**src/rtl/qam_symbol_scheduler_pkg.sv**
```systemverilog
// Shared types and constants for the QAM symbol scheduler and the status
// view exported to the register read path.
package qam_symbol_scheduler_pkg;

  localparam int QAM_SYMBOL_W   = 4;
  localparam int STATUS_LEVEL_W = 8;

  localparam logic [QAM_SYMBOL_W-1:0] PREAMBLE_A_DEF = 4'h0;
  localparam logic [QAM_SYMBOL_W-1:0] PREAMBLE_B_DEF = 4'hF;

  typedef enum logic [1:0] {
    IDLE     = 2'd0,
    PREAMBLE = 2'd1,
    PAYLOAD  = 2'd2,
    GUARD    = 2'd3
  } sched_state_t;

  typedef struct packed {
    sched_state_t                state;
    logic [STATUS_LEVEL_W-1:0]   level;
    logic [15:0]                 underrun_count;
    logic [15:0]                 overflow_count;
    logic [15:0]                 burst_count;
  } sched_status_t;

  // Statistics counters stick at all-ones instead of wrapping.
  function automatic logic [15:0] sat_inc16(input logic [15:0] value);
    if (value == 16'hFFFF) begin
      return value;
    end else begin
      return value + 16'd1;
    end
  endfunction

  function automatic sched_status_t pack_status(
    input sched_state_t              state,
    input logic [STATUS_LEVEL_W-1:0] level,
    input logic [15:0]               underrun_count,
    input logic [15:0]               overflow_count,
    input logic [15:0]               burst_count
  );
    sched_status_t status;
    status.state          = state;
    status.level          = level;
    status.underrun_count = underrun_count;
    status.overflow_count = overflow_count;
    status.burst_count    = burst_count;
    return status;
  endfunction

endpackage

```
**src/rtl/qam_symbol_scheduler_symbol_fifo.sv**
```systemverilog
// Single-clock FIFO buffering QAM symbols; a push into a full FIFO is accepted
// only when a pop happens in the same cycle.
module symbol_fifo
  import qam_symbol_scheduler_pkg::*;
#(
  parameter  int WIDTH = QAM_SYMBOL_W,
  parameter  int DEPTH = 16,
  localparam int AW    = $clog2(DEPTH),
  localparam int LW    = AW + 1
) (
  input  logic             clk,
  input  logic             rst_n,
  input  logic             push,
  input  logic [WIDTH-1:0] push_data,
  input  logic             pop,
  output logic [WIDTH-1:0] head,
  output logic             full,
  output logic             empty,
  output logic [LW-1:0]    level
);

  logic [WIDTH-1:0] mem_r [DEPTH];
  logic [AW-1:0]    wr_ptr_r;
  logic [AW-1:0]    rd_ptr_r;
  logic [LW-1:0]    count_r;
  logic             pop_ok_s;
  logic             push_ok_s;

  assign full      = (count_r == LW'(DEPTH));
  assign empty     = (count_r == {LW{1'b0}});
  assign pop_ok_s  = pop && !empty;
  assign push_ok_s = push && (!full || pop_ok_s);
  assign head      = mem_r[rd_ptr_r];
  assign level     = count_r;

  // Storage array; contents need no reset because the count qualifies them.
  always_ff @(posedge clk) begin
    if (push_ok_s) begin
      mem_r[wr_ptr_r] <= push_data;
    end
  end

  // Pointers and occupancy; depth is a power of two so pointers wrap naturally.
  always_ff @(posedge clk or negedge rst_n) begin
    if (!rst_n) begin
      wr_ptr_r <= {AW{1'b0}};
      rd_ptr_r <= {AW{1'b0}};
      count_r  <= {LW{1'b0}};
    end else begin
      if (push_ok_s) begin
        wr_ptr_r <= wr_ptr_r + AW'(1);
      end else begin
        wr_ptr_r <= wr_ptr_r;
      end
      if (pop_ok_s) begin
        rd_ptr_r <= rd_ptr_r + AW'(1);
      end else begin
        rd_ptr_r <= rd_ptr_r;
      end
      case ({push_ok_s, pop_ok_s})
        2'b10:   count_r <= count_r + LW'(1);
        2'b01:   count_r <= count_r - LW'(1);
        default: count_r <= count_r;
      endcase
    end
  end

endmodule

```
**src/rtl/qam_symbol_scheduler.sv**
```systemverilog
// Buffers Streamer symbols and releases them to QAM in preamble/payload/guard
// bursts at a programmable symbol rate. Statistics counters need SCHED_STATS_EN.
module qam_symbol_scheduler
  import qam_symbol_scheduler_pkg::*;
#(
  parameter  int                      FIFO_DEPTH      = 16,
  parameter  int                      START_THRESHOLD = 8,
  parameter  int                      GUARD_TICKS     = 4,
  parameter  logic [QAM_SYMBOL_W-1:0] PREAMBLE_A      = PREAMBLE_A_DEF,
  parameter  logic [QAM_SYMBOL_W-1:0] PREAMBLE_B      = PREAMBLE_B_DEF,
  localparam int                      LVL_W           = $clog2(FIFO_DEPTH) + 1
) (
  input  logic                    ipClk,
  input  logic                    ipReset,
  input  logic                    ipEnable,
  input  logic [15:0]             ipSymbolPeriod,
  input  logic [7:0]              ipPreambleLen,
  input  logic [QAM_SYMBOL_W-1:0] ipQAMBlock,
  input  logic                    ipQAMBlockValid,
  output logic [QAM_SYMBOL_W-1:0] opQAMBlock,
  output logic                    opQAMBlockValid,
  output logic [1:0]              opState,
  output logic [LVL_W-1:0]        opFIFOLevel,
  output logic [15:0]             opUnderrunCount,
  output logic [15:0]             opOverflowCount,
  output logic [15:0]             opBurstCount
);

  localparam int          GUARD_N    = (GUARD_TICKS < 1) ? 1 : GUARD_TICKS;
  localparam logic [15:0] GUARD_LAST = 16'(GUARD_N - 1);

  sched_state_t            state_r;
  sched_state_t            state_next_s;
  logic [15:0]             period_r;
  logic [15:0]             tick_cnt_r;
  logic [7:0]              pre_len_r;
  logic [7:0]              pre_idx_r;
  logic [15:0]             guard_cnt_r;
  logic [QAM_SYMBOL_W-1:0] out_sym_r;
  logic                    out_valid_r;

  logic                    tick_s;
  logic                    ready_s;
  logic                    start_s;
  logic                    emit_s;
  logic [QAM_SYMBOL_W-1:0] emit_sym_s;
  logic                    pop_s;

  logic [QAM_SYMBOL_W-1:0] fifo_head_s;
  logic                    fifo_full_s;
  logic                    fifo_empty_s;
  logic [LVL_W-1:0]        fifo_level_s;

  symbol_fifo #(
    .WIDTH (QAM_SYMBOL_W),
    .DEPTH (FIFO_DEPTH)
  ) u_fifo (
    .clk       (ipClk),
    .rst_n     (ipReset),
    .push      (ipQAMBlockValid),
    .push_data (ipQAMBlock),
    .pop       (pop_s),
    .head      (fifo_head_s),
    .full      (fifo_full_s),
    .empty     (fifo_empty_s),
    .level     (fifo_level_s)
  );

  // A full FIFO always meets the threshold, whatever the depth/threshold pair.
  assign ready_s = fifo_full_s || (fifo_level_s >= LVL_W'(START_THRESHOLD));
  assign tick_s  = (state_r != IDLE) && (tick_cnt_r == (period_r - 16'd1));

  // Burst state register.
  always_ff @(posedge ipClk or negedge ipReset) begin
    if (!ipReset) begin
      state_r <= IDLE;
    end else begin
      state_r <= state_next_s;
    end
  end

  // Next-state and per-tick emit/pop decisions.
  always_comb begin
    state_next_s = state_r;
    start_s      = 1'b0;
    emit_s       = 1'b0;
    emit_sym_s   = {QAM_SYMBOL_W{1'b0}};
    pop_s        = 1'b0;
    case (state_r)
      IDLE: begin
        if (ipEnable && ready_s) begin
          start_s = 1'b1;
          if (ipPreambleLen != 8'd0) begin
            state_next_s = PREAMBLE;
          end else begin
            state_next_s = PAYLOAD;
          end
        end else begin
          state_next_s = IDLE;
        end
      end
      PREAMBLE: begin
        if (!tick_s) begin
          state_next_s = PREAMBLE;
        end else if (!ipEnable) begin
          state_next_s = GUARD;
        end else begin
          emit_s     = 1'b1;
          emit_sym_s = pre_idx_r[0] ? PREAMBLE_B : PREAMBLE_A;
          if (pre_idx_r == (pre_len_r - 8'd1)) begin
            state_next_s = PAYLOAD;
          end else begin
            state_next_s = PREAMBLE;
          end
        end
      end
      PAYLOAD: begin
        if (!tick_s) begin
          state_next_s = PAYLOAD;
        end else if (!ipEnable || fifo_empty_s) begin
          state_next_s = GUARD;
        end else begin
          pop_s      = 1'b1;
          emit_s     = 1'b1;
          emit_sym_s = fifo_head_s;
        end
      end
      GUARD: begin
        if (tick_s && (guard_cnt_r == GUARD_LAST)) begin
          state_next_s = IDLE;
        end else begin
          state_next_s = GUARD;
        end
      end
      default: begin
        state_next_s = IDLE;
      end
    endcase
  end

  // Burst parameters latched at start, symbol-rate divider and burst indices.
  always_ff @(posedge ipClk or negedge ipReset) begin
    if (!ipReset) begin
      period_r    <= 16'd1;
      pre_len_r   <= 8'd0;
      tick_cnt_r  <= 16'd0;
      pre_idx_r   <= 8'd0;
      guard_cnt_r <= 16'd0;
    end else begin
      if (start_s) begin
        period_r  <= (ipSymbolPeriod == 16'd0) ? 16'd1 : ipSymbolPeriod;
        pre_len_r <= ipPreambleLen;
      end else begin
        period_r  <= period_r;
        pre_len_r <= pre_len_r;
      end
      if ((state_r == IDLE) || tick_s) begin
        tick_cnt_r <= 16'd0;
      end else begin
        tick_cnt_r <= tick_cnt_r + 16'd1;
      end
      if (start_s) begin
        pre_idx_r <= 8'd0;
      end else if (emit_s && (state_r == PREAMBLE)) begin
        pre_idx_r <= pre_idx_r + 8'd1;
      end else begin
        pre_idx_r <= pre_idx_r;
      end
      if (state_r != GUARD) begin
        guard_cnt_r <= 16'd0;
      end else if (tick_s) begin
        guard_cnt_r <= guard_cnt_r + 16'd1;
      end else begin
        guard_cnt_r <= guard_cnt_r;
      end
    end
  end

  // Registered symbol output; the symbol holds between strobes.
  always_ff @(posedge ipClk or negedge ipReset) begin
    if (!ipReset) begin
      out_valid_r <= 1'b0;
      out_sym_r   <= {QAM_SYMBOL_W{1'b0}};
    end else begin
      out_valid_r <= emit_s;
      if (emit_s) begin
        out_sym_r <= emit_sym_s;
      end else begin
        out_sym_r <= out_sym_r;
      end
    end
  end

  assign opQAMBlock      = out_sym_r;
  assign opQAMBlockValid = out_valid_r;
  assign opState         = state_r;
  assign opFIFOLevel     = fifo_level_s;

`ifdef SCHED_STATS_EN
  logic [15:0] underrun_cnt_r;
  logic [15:0] overflow_cnt_r;
  logic [15:0] burst_cnt_r;
  logic        drop_s;
  logic        underrun_s;
  logic        burst_done_s;

  assign drop_s       = ipQAMBlockValid && fifo_full_s && !pop_s;
  assign underrun_s   = (state_r == PAYLOAD) && tick_s && ipEnable && fifo_empty_s;
  assign burst_done_s = (state_r == GUARD) && (state_next_s == IDLE);

  // Underrun/overflow saturate; the burst count wraps.
  always_ff @(posedge ipClk or negedge ipReset) begin
    if (!ipReset) begin
      underrun_cnt_r <= 16'd0;
      overflow_cnt_r <= 16'd0;
      burst_cnt_r    <= 16'd0;
    end else begin
      underrun_cnt_r <= underrun_s ? sat_inc16(underrun_cnt_r) : underrun_cnt_r;
      overflow_cnt_r <= drop_s ? sat_inc16(overflow_cnt_r) : overflow_cnt_r;
      burst_cnt_r    <= burst_done_s ? (burst_cnt_r + 16'd1) : burst_cnt_r;
    end
  end

  assign opUnderrunCount = underrun_cnt_r;
  assign opOverflowCount = overflow_cnt_r;
  assign opBurstCount    = burst_cnt_r;
`else
  assign opUnderrunCount = 16'd0;
  assign opOverflowCount = 16'd0;
  assign opBurstCount    = 16'd0;
`endif

endmodule
```
**config.mk**
```make
export PLATFORM = asap7
export DESIGN_NAME = qam_symbol_scheduler
export DESIGN_NICKNAME = d
export VERILOG_FILES = /design/src/rtl/qam_symbol_scheduler_pkg.sv /design/src/rtl/qam_symbol_scheduler_symbol_fifo.sv /design/src/rtl/qam_symbol_scheduler.sv
export SDC_FILE = /design/constraint.sdc
export NUM_CORES = 1
export LEC_CHECK = 0
export ABC_CLOCK_PERIOD_IN_PS = 1420
export BUFFER_PORTS_ARGS = -buffer_cell BUFx3_ASAP7_75t_R
export CORE_ASPECT_RATIO = 2
export CORE_MARGIN = 0.75
export CORE_UTILIZATION = 65
export CORNER = TC
export CTS_CLUSTER_SIZE = 40
export DETAILED_ROUTE_END_ITERATION = 6
export PLACE_DENSITY_LB_ADDON = 0.25
export SLEW_MARGIN = 20
export SYNTH_ARGS = -nofsm -noshare
export SYNTH_HDL_FRONTEND = slang
export SYNTH_SLANG_ARGS = --single-unit
```
**constraint.sdc**
```tcl
# times in ps, capacitances in fF
create_clock -name ipClk -period 1420 [get_ports ipClk]
set_input_delay 142 -clock ipClk [delete_from_list [all_inputs] [get_ports ipClk]]
set_output_delay 142 -clock ipClk [all_outputs]
set_load 1 [all_outputs]
```
==> results of run 1 <==
state kept, by name, summed over array words and instances, names as in the netlist:
register,flops
opState,2
pre_idx_r,8
u_fifo.level,5
guard_cnt_r,16
opQAMBlockValid,1
pre_len_r,8
u_fifo.rd_ptr_r,4
tick_cnt_r,16
period_r,16
u_fifo.mem_r,64
u_fifo.wr_ptr_r,4
opQAMBlock,4
worst max path at each step:
stage,from,to,slack (ps),cells after the start
global placement,period_r[0]$_DFFE_PN1P_,u_fifo.level[3]$_DFFE_PN0P_,830,13
global route,period_r[0]$_DFFE_PN1P_,u_fifo.level[3]$_DFFE_PN0P_,795,13
detailed placement,period_r[0]$_DFFE_PN1P_,u_fifo.level[3]$_DFFE_PN0P_,823,13
floorplan,period_r[7]$_DFFE_PN0P_,u_fifo.level[3]$_DFFE_PN0P_,922,13
CTS,period_r[0]$_DFFE_PN1P_,u_fifo.level[3]$_DFFE_PN0P_,818,13
finish,period_r[0]$_DFFE_PN1P_,u_fifo.level[3]$_DFFE_PN0P_,815,13
cells by family after synthesis:
| family | share of synthesized area |
|---|---|
| xor+xnor | 0.0653 |
| compound gates | 0.177 |
| buf+inv | 0.0888 |
| flops | 0.392 |
| other cells | 0.000680 |
| fa+ha+maj | 0.00317 |
| simple gates | 0.273 |
routing by layer:
metal / vias up / global-route usage / share of wire
M7: - / 0 / 0
M6: 0 / 0 / 0
M5: 0 / 0.0499 / 0.048
M4: 102 / 0.0275 / 0.075
M3: 470 / 0.299 / 0.59
M2: 4734 / 0.221 / 0.29
M1: 3251 / - / -
placed cells by master (no fill, tap or decap), types with 24 or more instances in the layout:
cell type,Yosys,routed
BUFx3,5,45
NAND2x1,122,122
OR3x1,34,34
OAI21x1,24,24
DFFASRHQNx1,84,84
OA21x2,78,78
AND2x2,33,33
INVx1,79,80
AND3x1,57,57
OA211x2,40,40
TIEHIx1,1,84
DFFHQNx1,64,64
NOR2x1,40,40
TIELOx1,1,48
AO21x1,35,35
XNOR2x2,30,30
worst max-delay path, stage by stage (launching register included):
cell	delay (ps)
DFFASRHQNx1	87
AND4x1	87
AND5x1	61
XNOR2x2	44
AO211x2	25
OR5x2	79
NOR2x2	33
FAx1	29
INVx1	23
FAx1	25
INVx1	14
AND4x1	29
OR2x2	21
XNOR2x2	33
report_power, final:
part	switching, mW	total (mW)	internal (mW)
clock	0.0506	0.135	0.0846
combinational	0.0675	0.162	0.0946
sequential	0.0386	0.207	0.169
area by class of cell:
| class | count | area (µm²) |
|---|---|---|
| Clock buffer | 24 | 5.51 |
| Clock inverter | 8 | 0.642 |
| Fill cell | 1034 | 55.1 |
| Inverter | 79 | 3.46 |
| Multi-Input combinational cell | 628 | 66.7 |
| Sequential cell | 148 | 50.5 |
| Tap cell | 146 | 4.26 |
| Tie cell | 132 | 5.77 |
| Timing Repair Buffer | 45 | 3.94 |
==> results.cfg, run 1 <==
[yosys]
netlist_top_cells_count = NAND2x1, DFFASRHQNx1, BUFx2, INVx1, OA21x2
syn_avg_cell_area_um2 = 0.135
async_flop_share = 0.568
synth_area_um2 = 129
ys_top_cells_by_area = DFFASRHQNx1, DFFHQNx1, NAND2x1, OA21x2, BUFx2
synth_flop_cell = DFFASRHQNx1
ys_ff_latch = 148
yosys_warnings = 1
synthCells = 953
synth-seq-area-share = 0.392
yosysTopAreaCellShare = 0.247
synth.most_common_cell = NAND2x1
post-synth-top-area-cell = DFFASRHQNx1
synth_cell_types = 42

[run_status]
status = finished clean

[detailed_routing]
drt-initial-drc-count = 167
post-route-drc-count = 0
wl_mm = 2.46
route.m4.wl_um = 184
drt-m2-wl_um = 706
ant_nets = 0
drt_first_pass_iters = 4
wl_m3_mm = 1.45
routed-via-count = 8557
wl_per_cell_um = 2.03
drt-vias-per-instance = 7.07

[min_path]
min_from = u_fifo.level[1]$_DFFE_PN0P_
hold_depth = 1
hold_class = register to register
holdPathEnd = u_fifo.level[1]$_DFFE_PN0P_

[sta]
fmax_mhz = 1650
tightest_slew_ps = 208
hold_viol = 0
worst_clock_skew_ps = 7.85
rsz0062_at_grt = no
fin_ws_ps = 815
slew_headroom = 0.351
setup_tns_ps = 0
min_period_ps = 605
finalCritPeriodShare = 0.426
final_max_slew_viol_count = 0
finalSetupViolCount = 0
whs_ps = 61.3

[floorplanning]
row_count = 73
die_w_um = 11.4
floorplan.die_area_um2 = 245
initial_utilization = 0.657
dieHeight_um = 21.4
coreArea_um2 = 196
pin_count = 92

[cts]
tritoncts = done
insertion_delay_ps = 88
ctsResizeCount = 0
clkTransAtPathRegs_ps = 18
ctsHoldBuffers = 0
cts_setup_buffers = 0
clk_path_buf_depth = 2
cts-root-buf = BUFx4
cts.sinks = 148
cts_inserted_buffers = 17
htreeDepth = 4

[placed_design]
hpwl_mm = 1.86
dp_cells = 1178
io_buffers = 43
place_area_um2 = 135
pre_cts_slack_ps = 823
place.gp.congestion = 0.575

[run]
cap_viol_max_count = 0

[worst_setup_path]
r2r-start = period_r[0]$_DFFE_PN1P_
critPathCaptureType = register
cp-start-kind = register
critical_path.max_fanout = 12
rrSetupSlack_ps = 815
critical_path_class = register to register
worst_ep_arrival_time_ps = 682
r2r_cells = 13
worstReg2RegEnd = u_fifo.level[3]$_DFFE_PN0P_
critical_path_required_ps = 1498

[cells_and_area]
diodes = 0
area_delta_synth_final_pct = 9.37
final_area_um2 = 141
fin_nets = 1085
drive_gt1_frac = 0.289
final_util = 0.719
fin_cells = 1210

[power]
power_density_nw_per_um2 = 3590
leakage_nw = 105
vdd_ir_drop_max_v = 0.00117
power_mw = 0.505

[global_routing]
grt_overflow = 0
grt_pass1_vias = 8114
grt_pass1_wl_mm = 3.89
grt_usage = 0.124
grt_max_degree = 56
Power figures use the tool's default switching activity.
==> run 2: changes to the inputs <==
--- a/config.mk
+++ b/config.mk
@@ -5,11 +5,11 @@
 export SDC_FILE = /design/constraint.sdc
 export NUM_CORES = 1
 export LEC_CHECK = 0
-export ABC_CLOCK_PERIOD_IN_PS = 1420
+export ABC_CLOCK_PERIOD_IN_PS = 520
 export BUFFER_PORTS_ARGS = -buffer_cell BUFx3_ASAP7_75t_R
 export CORE_ASPECT_RATIO = 2
 export CORE_MARGIN = 0.75
-export CORE_UTILIZATION = 65
+export CORE_UTILIZATION = 55
 export CORNER = TC
 export CTS_CLUSTER_SIZE = 40
 export DETAILED_ROUTE_END_ITERATION = 6
==> constraint.sdc (replaced) <==
# times in ps, capacitances in fF
create_clock -name ipClk -period 520 [get_ports ipClk]
set_input_delay 52 -clock ipClk [delete_from_list [all_inputs] [get_ports ipClk]]
set_output_delay 52 -clock ipClk [all_outputs]
set_load 1 [all_outputs]
==> results.cfg, run 2 (synthesis gave the netlist of run 1 again) <==
[sta]
slew_headroom = 0.355
rsz0062_at_grt = no
tightest_slew_ps = 207
min_period_ps = 496
finalCritPeriodShare = 0.954
final_max_slew_viol_count = 0
finalSetupViolCount = 0
whs_ps = 0.721
hold_viol = 0
fmax_mhz = 2020
worst_clock_skew_ps = 5.81
setup_tns_ps = 0

[floorplanning]
initial_utilization = 0.559
row_count = 79
dieHeight_um = 23.1
die_w_um = 12.3
floorplan.die_area_um2 = 285
coreArea_um2 = 230
pin_count = 92

[placed_design]
io_buffers = 43
place.gp.congestion = 0.551
hpwl_mm = 1.94

[cts]
insertion_delay_ps = 79
tritoncts = done
cts.sinks = 148
htreeDepth = 4
cts_inserted_buffers = 17
clk_path_buf_depth = 2
cts-root-buf = BUFx8
clkTransAtPathRegs_ps = 12

[detailed_routing]
ant_nets = 0
drt_first_pass_iters = 4
drt-vias-per-instance = 6.79
drt-initial-drc-count = 195
wl_mm = 2.55
routed-via-count = 8587
post-route-drc-count = 0
wl_per_cell_um = 2.02

[cells_and_area]
fin_nets = 1128
drive_gt1_frac = 0.316
num-fill-cells = 1278
final_cell_mix = NAND2x1, DFFASRHQNx1, TIEHIx1, INVx1, OA21x2
multi_input_area_um2 = 66.7
area_delta_synth_final_pct = 12.9
seq_area_um2 = 50.5
regMostFlops = u_fifo.mem_r
diodes = 0
final_common_cell = NAND2x1
final_util = 0.631
largest_register_ffs = 64

[global_routing]
grt_usage = 0.113
grt_pass1_vias = 8195
grt_overflow = 0
grt_max_degree = 55
grt_pass1_wl_mm = 4.01

[power]
power_mw = 1.43
power_density_nw_per_um2 = 9820
vdd_ir_drop_max_v = 0.00570
leakage_nw = 111

[worst_setup_path]
cp-start-kind = register
r2r-start = period_r[4]$_DFFE_PN0P_
critPathCaptureType = register
cp.buffers_inverters = 2
critPathMaxStageDelay_ps = 76
r2r_cells = 13
worstReg2RegEnd = u_fifo.level[3]$_DFFE_PN0P_
critical_path_class = register to register
worst_ep_arrival_time_ps = 565
critical_path.max_fanout = 5
cpMaxStageDelayCell = DFFASRHQNx1
rrSetupSlack_ps = 24
critical_path_required_ps = 589
path_delay_family = simple AND/OR/NAND/NOR gates
path_cells = AND3x1, AND5x1, XNOR2x2, AO211x2, OR5x2, NOR2x2, FAx1, INVx1, FAx1, INVx1, AND4x1, OR2x2, XNOR2x2

[run]
cap_viol_max_count = 0

[run_status]
status = finished clean

[min_path]
hold_class = primary input to async pin
[run 2: timing repair]
action                                 in CTS  in global routing
endpoints found under the hold margin      30                  0
hold buffers                               21                  0
resized for setup                           0                  0
setup buffers                               0                  0
[run 2: worst register-to-register path: stages (launching register included)]
cell and delay (ps):
DFFASRHQNx1 76, AND3x1 38, AND5x1 50, XNOR2x2 45, AO211x2 26, OR5x2 65
NOR2x2 18, FAx1 23, INVx1 23, FAx1 26, INVx1 15, AND4x1 29
OR2x2 21, XNOR2x2 34
[run 2: area by class of cell]
cell class / instances / area share
clock buffers: 26 / 0.0450
repair buffers: 88 / 0.0509
well taps: 158 / 0.0317
flip-flops and latches: 148 / 0.348
tie cells: 132 / 0.0398
multi-input cells: 628 / 0.459
inverters: 79 / 0.0238
clock inverters: 5 / 0.00211
[run 2: through the flow]
stage | area (µm²) | setup slack [ps] | cells
finish | 145 | 24.0 | 1264
global route | 145 | 13.4 | 1264
CTS | 145 | 23.8 | 1264
detailed placement | 137 | 30.1 | 1212
global placement | 137 | 33.3 | 1212
floorplan | 134 | 22.3 | 1083
[run 2: layer usage]
| metal | track usage | up-vias | wire (µm) |
|---|---|---|---|
| M5 | 0.0364 | 0 | 68 |
| M1 | - | 3338 | - |
| M6 | 0 | 0 | 0 |
| M3 | 0.277 | 338 | 1550 |
| M4 | 0.0242 | 58 | 142 |
| M7 | 0 | - | 0 |
| M2 | 0.204 | 4853 | 792 |
[run 2: worst max-delay path by stage]
stage	start	endpoint	slack, ps	cells after the start
after floorplan	period_r[7]$_DFFE_PN0P_	u_fifo.level[3]$_DFFE_PN0P_	22	13
after global placement	period_r[4]$_DFFE_PN0P_	u_fifo.level[3]$_DFFE_PN0P_	33	13
after detailed placement	period_r[4]$_DFFE_PN0P_	u_fifo.level[3]$_DFFE_PN0P_	30	13
after CTS	period_r[4]$_DFFE_PN0P_	u_fifo.level[3]$_DFFE_PN0P_	24	13
after global routing	period_r[4]$_DFFE_PN0P_	u_fifo.level[3]$_DFFE_PN0P_	13	13
final	period_r[4]$_DFFE_PN0P_	u_fifo.level[3]$_DFFE_PN0P_	24	13
[run 2: where the power goes]
group	total, mW	internal, mW	switching, mW
clock network	0.405	0.261	0.143
registers	0.559	0.463	0.0957
logic	0.463	0.267	0.195
total	1.43	0.991	0.434
==> run 3: changes to the inputs <==
--- a/config.mk
+++ b/config.mk
@@ -5,7 +5,7 @@
 export SDC_FILE = /design/constraint.sdc
 export NUM_CORES = 1
 export LEC_CHECK = 0
-export ABC_CLOCK_PERIOD_IN_PS = 520
+export ABC_CLOCK_PERIOD_IN_PS = 400
 export BUFFER_PORTS_ARGS = -buffer_cell BUFx3_ASAP7_75t_R
 export CORE_ASPECT_RATIO = 2
 export CORE_MARGIN = 0.75
==> constraint.sdc (replaced) <==
# times in ps, capacitances in fF
create_clock -name ipClk -period 400 [get_ports ipClk]
set_input_delay 40 -clock ipClk [delete_from_list [all_inputs] [get_ports ipClk]]
set_output_delay 40 -clock ipClk [all_outputs]
set_load 1 [all_outputs]
==> results.cfg, run 3 (synthesis gave the netlist of run 1 again) <==
[detailed_routing]
ant_nets = 0
wl_m3_mm = 1.75
post-route-drc-count = 0
routed-via-count = 9407
drt-m2-wl_um = 867
drt-vias-per-instance = 6.64
route.m4.wl_um = 186
drt_first_pass_iters = 4
wl_per_cell_um = 2.03
wl_mm = 2.88
drt-initial-drc-count = 168
highest_layer = M5

[worst_setup_path]
critical_path.max_fanout = 4
r2r-start = period_r[3]$_DFFE_PN0P_
cpMaxStageDelayCell = DFFASRHQNx1
worstReg2RegEnd = u_fifo.level[3]$_DFFE_PN0P_
cp-start-kind = register
critPathMaxStageDelay_ps = 71
path_delay_family = simple AND/OR/NAND/NOR gates
worst_ep_arrival_time_ps = 551
cp.buffers_inverters = 3
critPathCaptureType = register
rrSetupSlack_ps = -82
critical_path_class = register to register
r2r_cells = 14
cp_num_cells = 14
path_cells = AND4x2, BUFx6f, AND4x1, XNOR2x2, NAND3x1, OR5x2, NOR2x2, FAx1, INVx1, FAx1, INVx1, AND4x1, OR2x2, XNOR2x2
critical_path_required_ps = 469

[placed_design]
io_buffers = 43
place.gp.congestion = 0.552
hpwl_mm = 2.10
dp_cells = 1307

[cts]
cts_inserted_buffers = 17
htreeDepth = 4
tritoncts = done
insertion_delay_ps = 82
cts-root-buf = BUFx8
clk_path_buf_depth = 2
cts.sinks = 148
clkTransAtPathRegs_ps = 13

[global_routing]
grt_usage = 0.124
grt_pass1_wl_mm = 4.42
grt_max_degree = 56
grt_overflow = 0
grt_pass1_vias = 8934

[floorplanning]
floorplan.die_area_um2 = 285
dieHeight_um = 23.1
row_count = 79
coreArea_um2 = 230
pin_count = 92
die_w_um = 12.3
initial_utilization = 0.559

[power]
power_density_nw_per_um2 = 12200
power_mw = 1.98
vdd_ir_drop_max_v = 0.00615
leakage_nw = 142

[sta]
rsz0062_at_grt = yes
tightest_slew_ps = 164
min_period_ps = 482
finalCritPeriodShare = 1.21
hold_viol = 0
setup_tns_ps = -5064
fmax_mhz = 2070
final_max_slew_viol_count = 0
whs_ps = 2.09
fin_ws_ps = -82.0
slew_headroom = 0.486
worst_clock_skew_ps = 9.71
finalSetupViolCount = 120

[cells_and_area]
fin_nets = 1280
largest_register_ffs = 64
final_cell_mix = BUFx3, NAND2x1, DFFASRHQNx1, TIEHIx1, INVx1
area_delta_synth_final_pct = 26.2
drive_gt1_frac = 0.416
regMostFlops = u_fifo.mem_r
final_util = 0.705
final_common_cell = BUFx3
diodes = 0
fin_cells = 1417

[min_path]
hold_class = primary input to register
min_from = ipSymbolPeriod[1]
hold_depth = 3
holdPathEnd = period_r[1]$_DFFE_PN0P_

[run]
cap_viol_max_count = 0

[run_status]
status = complete, but fails checks
violations = negative setup slack
==> run 3: per-stage QoR <==
stage | worst slack [ps] | instance area (µm²)
4_1_cts | -75.2 | 159
2_1_floorplan | -86.5 | 135
6_report | -82.0 | 162
5_1_grt | -94.7 | 162
3_5_place_dp | -74.0 | 146
3_3_place_gp | -70.4 | 146
==> run 3: worst max-delay path by stage <==
| stage | start | to | slack (ps) |
|---|---|---|---|
| finish | period_r[3]$_DFFE_PN0P_ | u_fifo.level[3]$_DFFE_PN0P_ | -82 |
| global route | period_r[4]$_DFFE_PN0P_ | u_fifo.level[3]$_DFFE_PN0P_ | -95 |
| CTS | period_r[4]$_DFFE_PN0P_ | u_fifo.level[3]$_DFFE_PN0P_ | -75 |
| detailed placement | period_r[4]$_DFFE_PN0P_ | u_fifo.level[3]$_DFFE_PN0P_ | -74 |
| global placement | period_r[3]$_DFFE_PN0P_ | u_fifo.level[3]$_DFFE_PN0P_ | -70 |
| floorplan | period_r[7]$_DFFE_PN0P_ | u_fifo.level[3]$_DFFE_PN0P_ | -87 |
==> run 3: routing by layer <==
metal / vias up / GRT usage
M5: 0 / 0.0366
M6: 0 / 0
M4: 71 / 0.0271
M3: 460 / 0.307
M7: - / 0
M1: 3643 / -
M2: 5233 / 0.222
==> run 3: worst reg2reg max path, delay by kind of cell (launching register included) <==
kind,cells,stage delay [ps]
buf+inv,3,62
fa+ha+maj,2,48
flops,1,71
simple gates,7,227
xor+xnor,2,63
==> run 3: repair_timing <==
action / 4_1_cts / 5_1_grt
setup endpoints to repair: 122 / 122
gates resized for setup: 27 / 13
pin swaps: 36 / 23
setup buffers: 13 / 19
hold buffers: 44 / 2
hold endpoints to repair: 66 / 3
cloned: 1 / 1
==> run 3: power breakdown <==
group / total (mW) / leakage, nW / switching, mW / internal, mW
sequential: 0.718 / 28.4 / 0.117 / 0.601
combinational: 0.707 / 102 / 0.288 / 0.419
clock: 0.550 / 10.9 / 0.204 / 0.347
total: 1.98 / 142 / 0.609 / 1.37
==> run 3: cell type report <==
class	count	area [µm²]
Timing Repair Buffer	239	22.2
Clock buffer	23	6.40
Sequential cell	148	50.5
Clock inverter	9	0.773
Inverter	79	3.46
Tie cell	132	5.77
Tap cell	158	4.61
Fill cell	1169	67.9
Multi-Input combinational cell	629	68.8
